$ cat config.mk
export PLATFORM = asap7
export DESIGN_NAME = keypad_scanner
export DESIGN_NICKNAME = d
export VERILOG_FILES = /design/src/rtl/calc_pkg.sv /design/src/rtl/row_sync.sv /design/src/rtl/keypad_scanner.sv
export SDC_FILE = /design/constraint.sdc
export NUM_CORES = 1
export LEC_CHECK = 0
export BUFFER_PORTS_ARGS = -buffer_cell BUFx4_ASAP7_75t_R
export CORE_MARGIN = 1
export CORE_UTILIZATION = 35
export CORNER = TC
export CTS_CLUSTER_DIAMETER = 20
export DETAILED_ROUTE_END_ITERATION = 8
export PLACE_DENSITY = 0.53
export RECOVER_POWER = 25
export SYNTH_ARGS = -nofsm -noshare
export SYNTH_HDL_FRONTEND = slang
export SYNTH_SLANG_ARGS = --single-unit
export TNS_END_PERCENT = 10
$ cat constraint.sdc
# times in ps, capacitances in fF
create_clock -name clock -period 437 [get_ports clock]
set_input_delay 21.85 -clock clock [delete_from_list [all_inputs] [get_ports clock]]
set_output_delay 21.85 -clock clock [all_outputs]
set_load 2 [all_outputs]
$ cat src/rtl/calc_pkg.sv
// Shared calculator definitions: command codes driven from the keypad to
// calc_top, the (row,col) -> command key map, and small row-decode helpers.
package calc_pkg;

  typedef enum logic [3:0] {
    CMD_0    = 4'd0,
    CMD_1    = 4'd1,
    CMD_2    = 4'd2,
    CMD_3    = 4'd3,
    CMD_4    = 4'd4,
    CMD_5    = 4'd5,
    CMD_6    = 4'd6,
    CMD_7    = 4'd7,
    CMD_8    = 4'd8,
    CMD_9    = 4'd9,
    CMD_ADD  = 4'd10,
    CMD_SUB  = 4'd11,
    CMD_MUL  = 4'd12,
    CMD_EQ   = 4'd13,
    CMD_CLR  = 4'd14,
    CMD_IDLE = 4'd15
  } cmd_t;

  // Indexed KEY_MAP[row][col]; leftmost group is row 3, leftmost entry col 3.
  // Key (3,3) is inert and maps to CMD_IDLE.
  localparam logic [3:0][3:0][3:0] KEY_MAP = {
    {CMD_IDLE, CMD_EQ, CMD_0,   CMD_CLR},
    {CMD_MUL,  CMD_9,  CMD_8,   CMD_7  },
    {CMD_SUB,  CMD_6,  CMD_5,   CMD_4  },
    {CMD_ADD,  CMD_3,  CMD_2,   CMD_1  }
  };

  // True when exactly one active-low row line is asserted.
  function automatic logic one_row_low(input logic [3:0] rows);
    return ($countones(~rows) == 1);
  endfunction

  // Index of the lowest-numbered low row (meaningful when one_row_low holds).
  function automatic logic [1:0] low_row_idx(input logic [3:0] rows);
    logic [1:0] idx;
    idx = 2'd0;
    for (int i = 3; i >= 0; i--) begin
      if (!rows[i]) idx = 2'(i);
    end
    return idx;
  endfunction

endpackage

$ cat src/rtl/row_sync.sv
// Two-flop synchronizer for the asynchronous active-low keypad row lines.
// Ports: clock_i, reset_i (sync, active-high), rows_i (raw), rows_o (synchronized).
module row_sync (
  input  logic       clock_i,
  input  logic       reset_i,
  input  logic [3:0] rows_i,
  output logic [3:0] rows_o
);

  logic [3:0] meta_q;
  logic [3:0] sync_q;

  // Idle rows read high, so both stages reset to all ones.
  always_ff @(posedge clock_i) begin
    if (reset_i) begin
      meta_q <= 4'b1111;
      sync_q <= 4'b1111;
    end else begin
      meta_q <= rows_i;
      sync_q <= meta_q;
    end
  end

  assign rows_o = sync_q;

endmodule

$ cat src/rtl/keypad_scanner.sv
// 4x4 matrix keypad scanner: walks an active-low column strobe, debounces a
// single-key press, emits one registered command pulse, then waits for a
// debounced release before scanning again.
// Ports: clock, reset (sync, active-high), rows_in (raw active-low rows),
//        cols_out (active-low column drive, one bit low), cmd (command code,
//        CMD_IDLE except during a one-cycle key pulse).
module keypad_scanner
  import calc_pkg::*;
#(
  parameter int unsigned SCAN_DIV        = 1000,
  parameter int unsigned DEBOUNCE_CYCLES = 20000
) (
  input  logic       clock,
  input  logic       reset,
  input  logic [3:0] rows_in,
  output logic [3:0] cols_out,
  output logic [3:0] cmd
);

  localparam int unsigned MAX_CNT = (SCAN_DIV > DEBOUNCE_CYCLES) ? SCAN_DIV : DEBOUNCE_CYCLES;
  localparam int unsigned CNT_W   = (MAX_CNT > 1) ? $clog2(MAX_CNT) : 1;
  localparam logic [CNT_W-1:0] SCAN_LAST = CNT_W'(SCAN_DIV - 1);
  localparam logic [CNT_W-1:0] DEB_LAST  = CNT_W'(DEBOUNCE_CYCLES - 1);

  typedef enum logic [1:0] {
    ST_SCAN,
    ST_DEBOUNCE,
    ST_EMIT,
    ST_WAIT_RELEASE
  } state_t;

  state_t           state_q, state_d;
  logic [1:0]       col_q, col_d;
  logic [CNT_W-1:0] cnt_q, cnt_d;
  logic [1:0]       row_q, row_d;
  logic [3:0]       pat_q, pat_d;
  cmd_t             cmd_q, cmd_d;
  logic [3:0]       cols_q, cols_d;
  logic [3:0]       rows_s;

  row_sync u_row_sync (
    .clock_i (clock),
    .reset_i (reset),
    .rows_i  (rows_in),
    .rows_o  (rows_s)
  );

  // State and datapath registers.
  always_ff @(posedge clock) begin
    if (reset) begin
      state_q <= ST_SCAN;
      col_q   <= 2'd0;
      cnt_q   <= '0;
      row_q   <= 2'd0;
      pat_q   <= 4'b1111;
      cmd_q   <= CMD_IDLE;
      cols_q  <= 4'b1110;
    end else begin
      state_q <= state_d;
      col_q   <= col_d;
      cnt_q   <= cnt_d;
      row_q   <= row_d;
      pat_q   <= pat_d;
      cmd_q   <= cmd_d;
      cols_q  <= cols_d;
    end
  end

  // Next-state logic; one counter serves column dwell, debounce and release.
  always_comb begin
    state_d = state_q;
    col_d   = col_q;
    cnt_d   = cnt_q;
    row_d   = row_q;
    pat_d   = pat_q;
    unique case (state_q)
      ST_SCAN: begin
        if (cnt_q == SCAN_LAST) begin
          cnt_d = '0;
          if (one_row_low(rows_s)) begin
            // Keep the column so debounce sees the same key.
            state_d = ST_DEBOUNCE;
            row_d   = low_row_idx(rows_s);
            pat_d   = rows_s;
          end else begin
            col_d = col_q + 2'd1;
          end
        end else begin
          cnt_d = cnt_q + CNT_W'(1);
        end
      end
      ST_DEBOUNCE: begin
        if (rows_s != pat_q) begin
          state_d = ST_SCAN;
          col_d   = col_q + 2'd1;
          cnt_d   = '0;
        end else if (cnt_q == DEB_LAST) begin
          state_d = ST_EMIT;
          cnt_d   = '0;
        end else begin
          cnt_d = cnt_q + CNT_W'(1);
        end
      end
      ST_EMIT: begin
        state_d = ST_WAIT_RELEASE;
        cnt_d   = '0;
      end
      ST_WAIT_RELEASE: begin
        if (rows_s != 4'b1111) begin
          cnt_d = '0;
        end else if (cnt_q == DEB_LAST) begin
          state_d = ST_SCAN;
          col_d   = col_q + 2'd1;
          cnt_d   = '0;
        end else begin
          cnt_d = cnt_q + CNT_W'(1);
        end
      end
      default: begin
        state_d = ST_SCAN;
        cnt_d   = '0;
      end
    endcase
  end

  // Output decode from the next state so cmd/cols_out land in registers
  // aligned with the state they belong to.
  always_comb begin
    cmd_d  = CMD_IDLE;
    cols_d = ~(4'b0001 << col_d);
    if (state_d == ST_EMIT) begin
      cmd_d = cmd_t'(KEY_MAP[row_q][col_q]);
    end
  end

  assign cols_out = cols_q;
  assign cmd      = cmd_q;

endmodule

After elaboration in Yosys (flattened, before gate mapping)

Index checks and enable logic that the tools add are counted.

Register bits: 41
Input port bits: 6
Output and inout bits: 8

Add/sub/neg operators: 5
Magnitude comparators: 2
Equal/unequal tests: 9
Shift-type cells: 1
Multiplexer cells: 26
Bitwise gates (word level): 3
Reductions and logical operators: 3

Operators with widths:

| operator                | number |
|---|---|
| $mux W15                | 4 |
| $pmux W15 S4            | 1 |
| $bmux W16 S2            | 1 |
| $mux W2                 | 15 |
| $mux W16                | 1 |
| $add A15 B1 Y15 const B | 1 |
| $eq A15 B10 Y1 const B  | 1 |
| $eq A15 B15 Y1 const B  | 1 |
| $bmux W4 S2             | 1 |
| $not A4 Y4              | 2 |
| $pmux W2 S4             | 1 |
| $eq A2 B2 Y1 const B    | 3 |
| $lt A2 B3 Y1 const B    | 2 |
| $pmux W2 S3             | 1 |
| $add A1 B1 Y2           | 2 |
| $mux W4                 | 1 |
| $ne A4 B4 Y1            | 1 |
| $ne A4 B4 Y1 const B    | 1 |
| $shl A1 B2 Y4 const A   | 1 |
| $add A2 B2 Y3           | 1 |
| $eq A3 B1 Y1 const B    | 1 |
| $reduce_and A3 Y1       | 1 |
| $add A2 B1 Y2 const B   | 1 |
| $eq A2 B1 Y1 const B    | 1 |
| other kinds (3)         | 3 |

Depth between registers and ports, before layout

Gate-level depths: netlist (run 1).

Depth after elaboration: 10
Depth in mapped cells: 8
Gate-level depth less buffers: 6

Cells and area by module

Synthesis (run 1) repeated with hierarchy kept, for this count alone.

Cells, all modules: 227
Area, all modules: 28.985 sq um

Modules (own cells, without submodules):

| module         | times used | cells each | area each (sq um) | seq. area each (sq um) |
|---|---|---|---|---|
| keypad_scanner | 1          | 206        | 25.457            | 9.623 |
| row_sync       | 1          | 21         | 3.528             | 2.333 |

Worst setup path after synthesis (run 1)

No wires, ideal clock.

Kind: reg-to-reg
Start: register cnt_q[5]
End: register row_q[1]
Library setup time: 21.3 ps
Data arrival time: 299.9 ps
Data required time: 415.7 ps
Path slack: 115.8 ps
Cell stages (with the launch flop): 8
Buffers on the path: 1
Clock period less this slack: 321.2 ps
Path through: DFFHQNx1 -> OR2x2 -> OR5x1 -> OR5x1 -> AO21x1 -> BUFx6f -> OR4x1 -> AOI21x1

Longest elaborated chain between the ends: 2

RTL lines:

| element                     | RTL line             | text |
|---|---|---|
| from (decl)                 | keypad_scanner.sv:34 | `logic [CNT_W-1:0] cnt_q, cnt_d;` |
| from (signal assigned)      | keypad_scanner.sv:61 | `cnt_q <= cnt_d;` |
| $eq A15 B10 Y1              | keypad_scanner.sv:78 | `if (cnt_q == SCAN_LAST) begin` |
| $reduce_and A3 Y1 (no line) | --                   |  |
| to (signal assigned)        | keypad_scanner.sv:62 | `row_q <= row_d;` |
| to (decl)                   | keypad_scanner.sv:35 | `logic [1:0] row_q, row_d;` |

No other way between the ends.
A chain may end at the register's enable or synchronous reset.

Final worst setup path (run 1)

Same ends and word-level chain as after synthesis.

==> flow_metrics.py, run 1 <==
metrics = {
    "outcome": {
        "status": "finished, final reports clean",
    },
    "route": {
        "dr.pass1.iters": 4,
        "antenna_left": 0,
        "post-route-drc-count": 0,
        "drtIter0Drc": 48,
        "viasPerCell": 5.77,
        "wl_per_cell_um": 1.42,
        "wirelength_um": 436,
        "vias": 1770,
    },
    "floorplan": {
        "start_util_pct": 35.9,
        "io_pins": 14,
        "die_h_um": 11.1,
        "dieArea_sq_um": 123,
        "rows": 33,
        "fp.dieW_um": 11.1,
        "coreArea_sq_um": 80.4,
    },
    "clocking": {
        "clockRootBuffer": "BUFx2",
        "cts_tree": "done",
        "cts_buffers": 5,
        "cts_resized": 0,
        "clk_latency_ps": 56,
        "cts.clk_slew.worst_paths_ps": 41,
        "ctsHtreeMaxLevel": 2,
        "ctsLongestPathBuffers": 2,
        "clock-sinks": 41,
    },
    "final_layout": {
        "fin_nets": 246,
        "drive_gt1_share_pct": 26.1,
        "diodes": 0,
        "nFillCells": 397,
        "final_cell_mix": "DFFHQNx1, NAND2x1, INVx1",
        "layout_commonest_cell": "DFFHQNx1",
        "area_delta_synth_final_pct": 12.3,
    },
    "synth": {
        "ys_seq_elements": 41,
        "synthCells": 223,
        "yosysSeqAreaShare_pct": 41.5,
        "synthFlopType": "DFFHQNx1",
        "syn_area_sq_um": 28.8,
        "yosysWarnings": 1,
        "synth_top_area_cell": "DFFHQNx1",
        "yosys-top-cells-area": "DFFHQNx1, NAND2x1, AO21x1",
        "synth_nets": 229,
        "synth_cell_types": 26,
        "synthArstFlopShare_pct": 0,
        "yosysTopAreaCellShare_pct": 41.5,
        "syn-mean-instance-area_sq_um": 0.129,
    },
    "sta": {
        "timing.final.crit_period_ps": 344,
        "fmax_ghz": 2.91,
        "slew_violations": 0,
        "tightest_slew_ps": 103,
        "fin_crit_sh_pct": 78.7,
        "slew_headroom_pct": 67.8,
        "finalHoldViolCount": 0,
        "fin_worst_skew_ps": 5.95,
        "finalSetupViolations": 0,
        "rsz0062_at_grt": "false",
        "setup_tns_ps": 0,
    },
    "pwr": {
        "pwr-share-seq_pct": 61.0,
        "p_sw_mw": 0.0459,
        "clkPwrFrac_pct": 32.1,
        "total_power_mw": 0.188,
        "internal_power_mw": 0.142,
        "switching_share_pct": 24.4,
        "vdd_ir_drop_max_mv": 1.29,
        "leakagePower_nw": 29.6,
        "p_per_area_mw_per_mm2": 5820,
        "share_comb_of_total_power_pct": 6.8,
    },
    "global_route": {
        "grt.total_usage_pct": 4.65,
        "grt_pass1_vias": 1699,
        "grt_pass1_wl_um": 734,
        "grt_max_degree": 18,
        "grt_overflow_total": 0,
    },
    "critical_path": {
        "cp.arrival_ps": 383,
        "critPathMaxStageDelay_ps": 68,
        "critPathBufInv": 0,
        "crit_type": "flop to flop",
        "crit_fanout": 8,
        "critPathLaunchType": "flop",
        "crit_family": "simple AND/OR/NAND/NOR gates",
        "path_cells": "OR2x2 > OR5x1 > OR5x1 > AO21x1 > OR4x1 > AOI21x1",
        "critPathMostFrequentCell": "OR5x1",
        "required_ps": 476,
        "crit_path_end_kind": "flop",
        "slowest_stage": "DFFHQNx1",
    },
    "min_path": {
        "worstHoldPathType": "input port to flop",
    },
    "run": {
        "max_cap_violations": 0,
    },
    "placed_design": {
        "gp_congestion": 0.516,
        "port_buffers": 13,
        "dp_hpwl_um": 321,
    },
}
[cell type report]
cell class | count | area [sq um] | area share [%]
multi-input combinational | 151 | 15.1 | 46.7
sequential | 41 | 12.0 | 36.9
clock inverter | 2 | 0.146 | 0.450
inverter | 23 | 1.01 | 3.11
tap | 66 | 1.92 | 5.94
clock buffer | 6 | 0.569 | 1.76
timing repair buffer | 18 | 1.66 | 5.13
[cells in the mapped netlist, types with 3 or more instances]
library cell	instances
AND2x2	7
AND3x1	18
AND4x1	3
AO21x1	20
AOI21x1	8
BUFx2	5
DFFHQNx1	41
INVx1	23
NAND2x1	32
NOR2x1	6
OAI21x1	4
OR2x2	15
OR3x1	7
OR4x1	6
OR5x1	6
XOR2x2	7
[final timing paths]
path	startpoint	end	slack, ps	depth (start not counted)
hold reg to reg	u_row_sync.meta_q[0]	u_row_sync.rows_o[0]	44	1
hold / removal	rows_in[1]	u_row_sync.meta_q[1]	5	3
setup reg to reg	cnt_q[5]	row_q[1]	93	6
setup / recovery	cnt_q[5]	row_q[1]	93	6
[repair_timing]
item | CTS | global route
setup buffers | 0 | 0
endpoints found under the hold margin | 8 | 0
hold buffers | 5 | 0
[worst reg2reg max path, stage by stage, from the launching register on]
cell      delay (ps)
DFFHQNx1          68
OR2x2             33
OR5x1             50
OR5x1             62
AO21x1            53
OR4x1             49
AOI21x1           13
[cell families (layout without fill, tap and decap cells)]
kind of cell              after synthesis  in the layout  share of synthesized area [%]
xor gates and xnor gates                9              9                           5.01
AOI/OAI and AO/OA                      41             41                           15.6
buffers and inverters                  31             49                           6.07
DFF                                    41             41                           41.5
and+or+nand+nor                       101            101                           31.8
[routing by layer]
metal | up-vias | routed length (um) | track usage, %
M7 | - | 0 | 0
M6 | 0 | 0 | 0
M5 | 0 | 9 | 1.71
M4 | 9 | 22 | 1.87
M3 | 39 | 209 | 9.13
M2 | 937 | 194 | 10.0
M1 | 785 | - | -
[per-stage QoR]
stage | cells | hold slack, ps | cell area, sq um | utilization, % | setup WS [ps]
after global routing | 307 | 0.339 | 32.4 | 40.3 | 82.2
after global placement | 294 | 46.0 | 31.3 | 39.0 | 101
after detailed placement | 294 | 45.9 | 31.3 | 39.0 | 98.8
after floorplan | 223 | 32.0 | 28.8 | - | 116
after CTS | 307 | 4.37 | 32.4 | 40.3 | 92.6
final | 307 | 5.40 | 32.4 | 40.3 | 93.1
[state kept, by name (all words and copies together) (netlist names)]
signal             flops
state_q                2
col_q                  2
u_row_sync.meta_q      4
cmd                    4
u_row_sync.rows_o      4
cnt_q                 15
row_q                  2
cols_out               4
pat_q                  4
[power by group through the flow]
stage	clock network [mW]	registers (mW)	logic, mW
6_report	0.0605	0.115	0.0129
5_1_grt	0.0652	0.115	0.0136
4_1_cts	0.0620	0.115	0.0131
3_5_place_dp	0	0.120	0.0123
3_3_place_gp	0	0.120	0.0123
2_1_floorplan	0	0.119	0.0110
No activity file was read; power rests on OpenSTA's default activity.
==> inputs of run 2 (changes only) <==
==> constraint.sdc (replaced) <==
# times in ps, capacitances in fF
create_clock -name clock -period 349 [get_ports clock]
set_input_delay 17.45 -clock clock [delete_from_list [all_inputs] [get_ports clock]]
set_output_delay 17.45 -clock clock [all_outputs]
set_load 2 [all_outputs]
==> run 2 against run 1 <==
Compared with the run above: utilization is 1.1 points higher; critical path depth grew 1; largest power group unchanged; via count grew 7.1%; clock power rose by 25%; wire length up 3.2%; highest routed layer unchanged; combinational power up 43%; setup slack got worse by 69 ps; critical endpoint is now pat_q[2].
==> flow_metrics.py, run 2 (synthesis gave the netlist of run 1 again) <==
metrics = {
    "pwr": {
        "vdd_ir_drop_max_mv": 1.80,
        "p_sw_mw": 0.0579,
        "pwr-share-seq_pct": 60.2,
        "share_comb_of_total_power_pct": 7.8,
        "internal_power_mw": 0.180,
        "leakagePower_nw": 31.1,
        "p_per_area_mw_per_mm2": 7140,
        "switching_share_pct": 24.4,
        "clkPwrFrac_pct": 32.0,
    },
    "placed_design": {
        "dp_hpwl_um": 336,
        "gp_congestion": 0.499,
        "port_buffers": 13,
    },
    "critical_path": {
        "r2r-start": "cnt_q[6]",
        "rrSetupSlack_ps": 24,
        "crit_family": "simple AND/OR/NAND/NOR gates",
        "r2r_end": "pat_q[2]",
        "crit_path_end_kind": "flop",
        "worst-path-stages": 7,
        "rr_worst_depth": 7,
        "critPathBufInv": 1,
        "path_cells": "OR2x2 > OR5x1 > OR5x1 > AO21x1 > BUFx3 > NAND2x1 > AO21x1",
        "cp.arrival_ps": 368,
        "critPathLaunchType": "flop",
        "crit_fanout": 5,
        "slowest_stage": "DFFHQNx1",
        "critPathMaxStageDelay_ps": 65,
        "crit_type": "flop to flop",
        "required_ps": 392,
    },
    "global_route": {
        "grt.total_usage_pct": 4.76,
        "grt_pass1_vias": 1752,
        "grt_overflow_total": 0,
        "grt_pass1_wl_um": 760,
        "grt_max_degree": 18,
    },
    "final_layout": {
        "seqCellArea_sq_um": 12.0,
        "layout_commonest_cell": "DFFHQNx1",
        "area_delta_synth_final_pct": 15.5,
        "diodes": 0,
        "multi_input_area_sq_um": 15.1,
        "fin_nets": 257,
        "final_cell_mix": "DFFHQNx1, NAND2x1, INVx1",
        "nFillCells": 407,
        "utilization_pct": 41.4,
        "largest-register": "cnt_q",
        "largest_reg_flops": 15,
        "drive_gt1_share_pct": 29.4,
    },
    "clocking": {
        "cts_buffers": 5,
        "cts.clk_slew.worst_paths_ps": 39,
        "clk_latency_ps": 54,
        "clock-sinks": 41,
        "cts_resized": 0,
        "clockRootBuffer": "BUFx2",
        "cts_tree": "done",
        "ctsLongestPathBuffers": 2,
        "ctsHtreeMaxLevel": 2,
    },
    "outcome": {
        "status": "finished, final reports clean",
    },
    "floorplan": {
        "rows": 33,
        "io_pins": 14,
        "start_util_pct": 35.9,
        "dieArea_sq_um": 123,
        "die_h_um": 11.1,
        "coreArea_sq_um": 80.4,
        "fp.dieW_um": 11.1,
    },
    "route": {
        "wl_per_cell_um": 1.42,
        "drtIter0Drc": 37,
        "wirelength_um": 450,
        "viasPerCell": 5.96,
        "antenna_left": 0,
        "vias": 1896,
        "post-route-drc-count": 0,
        "dr.pass1.iters": 3,
    },
    "sta": {
        "hold_slack_ps": 11.2,
        "finalHoldViolCount": 0,
        "finalSetupViolations": 0,
        "setup_tns_ps": 0,
        "rsz0062_at_grt": "false",
        "tightest_slew_ps": 106,
        "slew_headroom_pct": 66.8,
        "slew_violations": 0,
        "fin_worst_skew_ps": 4.57,
        "timing.final.crit_period_ps": 325,
        "fin_crit_sh_pct": 93.1,
        "fmax_ghz": 3.08,
    },
    "run": {
        "max_cap_violations": 0,
    },
    "min_path": {
        "whs_endpoint": "state_q[1]",
        "worstHoldPathType": "input port to flop",
        "holdPathStages": 3,
        "min_from": "reset",
    },
}
[run 2: changes by cell type in the layout (fill, tap and decap cells not counted)]
cell	before	now
BUFx2	11	15
BUFx3	0	7
[run 2: layer usage]
metal | vias to the layer above | wire length (um) | GRT usage [%]
M3 | 58 | 218 | 9.39
M4 | 10 | 27 | 1.84
M6 | 0 | 0 | 0
M5 | 0 | 8 | 1.50
M1 | 807 | - | -
M7 | - | 0 | 0
M2 | 1021 | 194 | 10.5
[run 2: worst max-delay path by stage]
stage	start	endpoint	slack (ps)
after floorplan	cnt_q[5]	row_q[1]	28
after global placement	cnt_q[3]	cnt_q[11]	30
after detailed placement	cnt_q[6]	pat_q[2]	27
after CTS	cnt_q[6]	pat_q[2]	24
after global routing	cnt_q[3]	cnt_q[11]	14
final	cnt_q[6]	pat_q[2]	24
[run 2: power groups by stage]
stage	combinational [mW]	sequential, mW	clock, mW
2_1_floorplan	0.0138	0.149	0
3_3_place_gp	0.0170	0.149	0
3_5_place_dp	0.0170	0.149	0
4_1_cts	0.0180	0.143	0.0777
5_1_grt	0.0194	0.143	0.0820
6_report	0.0185	0.143	0.0759
[run 2: final cells by class]
cell class                      count  share of cell area, %
Timing Repair Buffer               29                   7.71
Clock inverter                      2                  0.438
Tap cell                           66                   5.78
Sequential cell                    41                   35.9
Multi-Input combinational cell    151                   45.4
Clock buffer                        6                   1.71
Inverter                           23                   3.02
[run 2: timing repair]
action,in CTS,in global routing
setup buffers,0,0
setup endpoints to repair,0,0
endpoints found under the hold margin,13,4
hold buffers,5,4
[run 2: worst reg2reg max path: stages, from the launching register on]
cell and delay, ps:
DFFHQNx1 65, OR2x2 33, OR5x1 50, OR5x1 62
AO21x1 40, BUFx3 31, NAND2x1 13, AO21x1 20
[run 2: metrics by stage]
step	worst slack [ps]	cell area, sq um	instances	power [mW]
floorplan	27.8	28.8	223	0.163
global placement	30.4	31.9	301	0.166
detailed placement	26.9	31.9	301	0.166
CTS	24.0	33.0	314	0.239
global route	14.1	33.3	318	0.245
finish	24.0	33.3	318	0.238
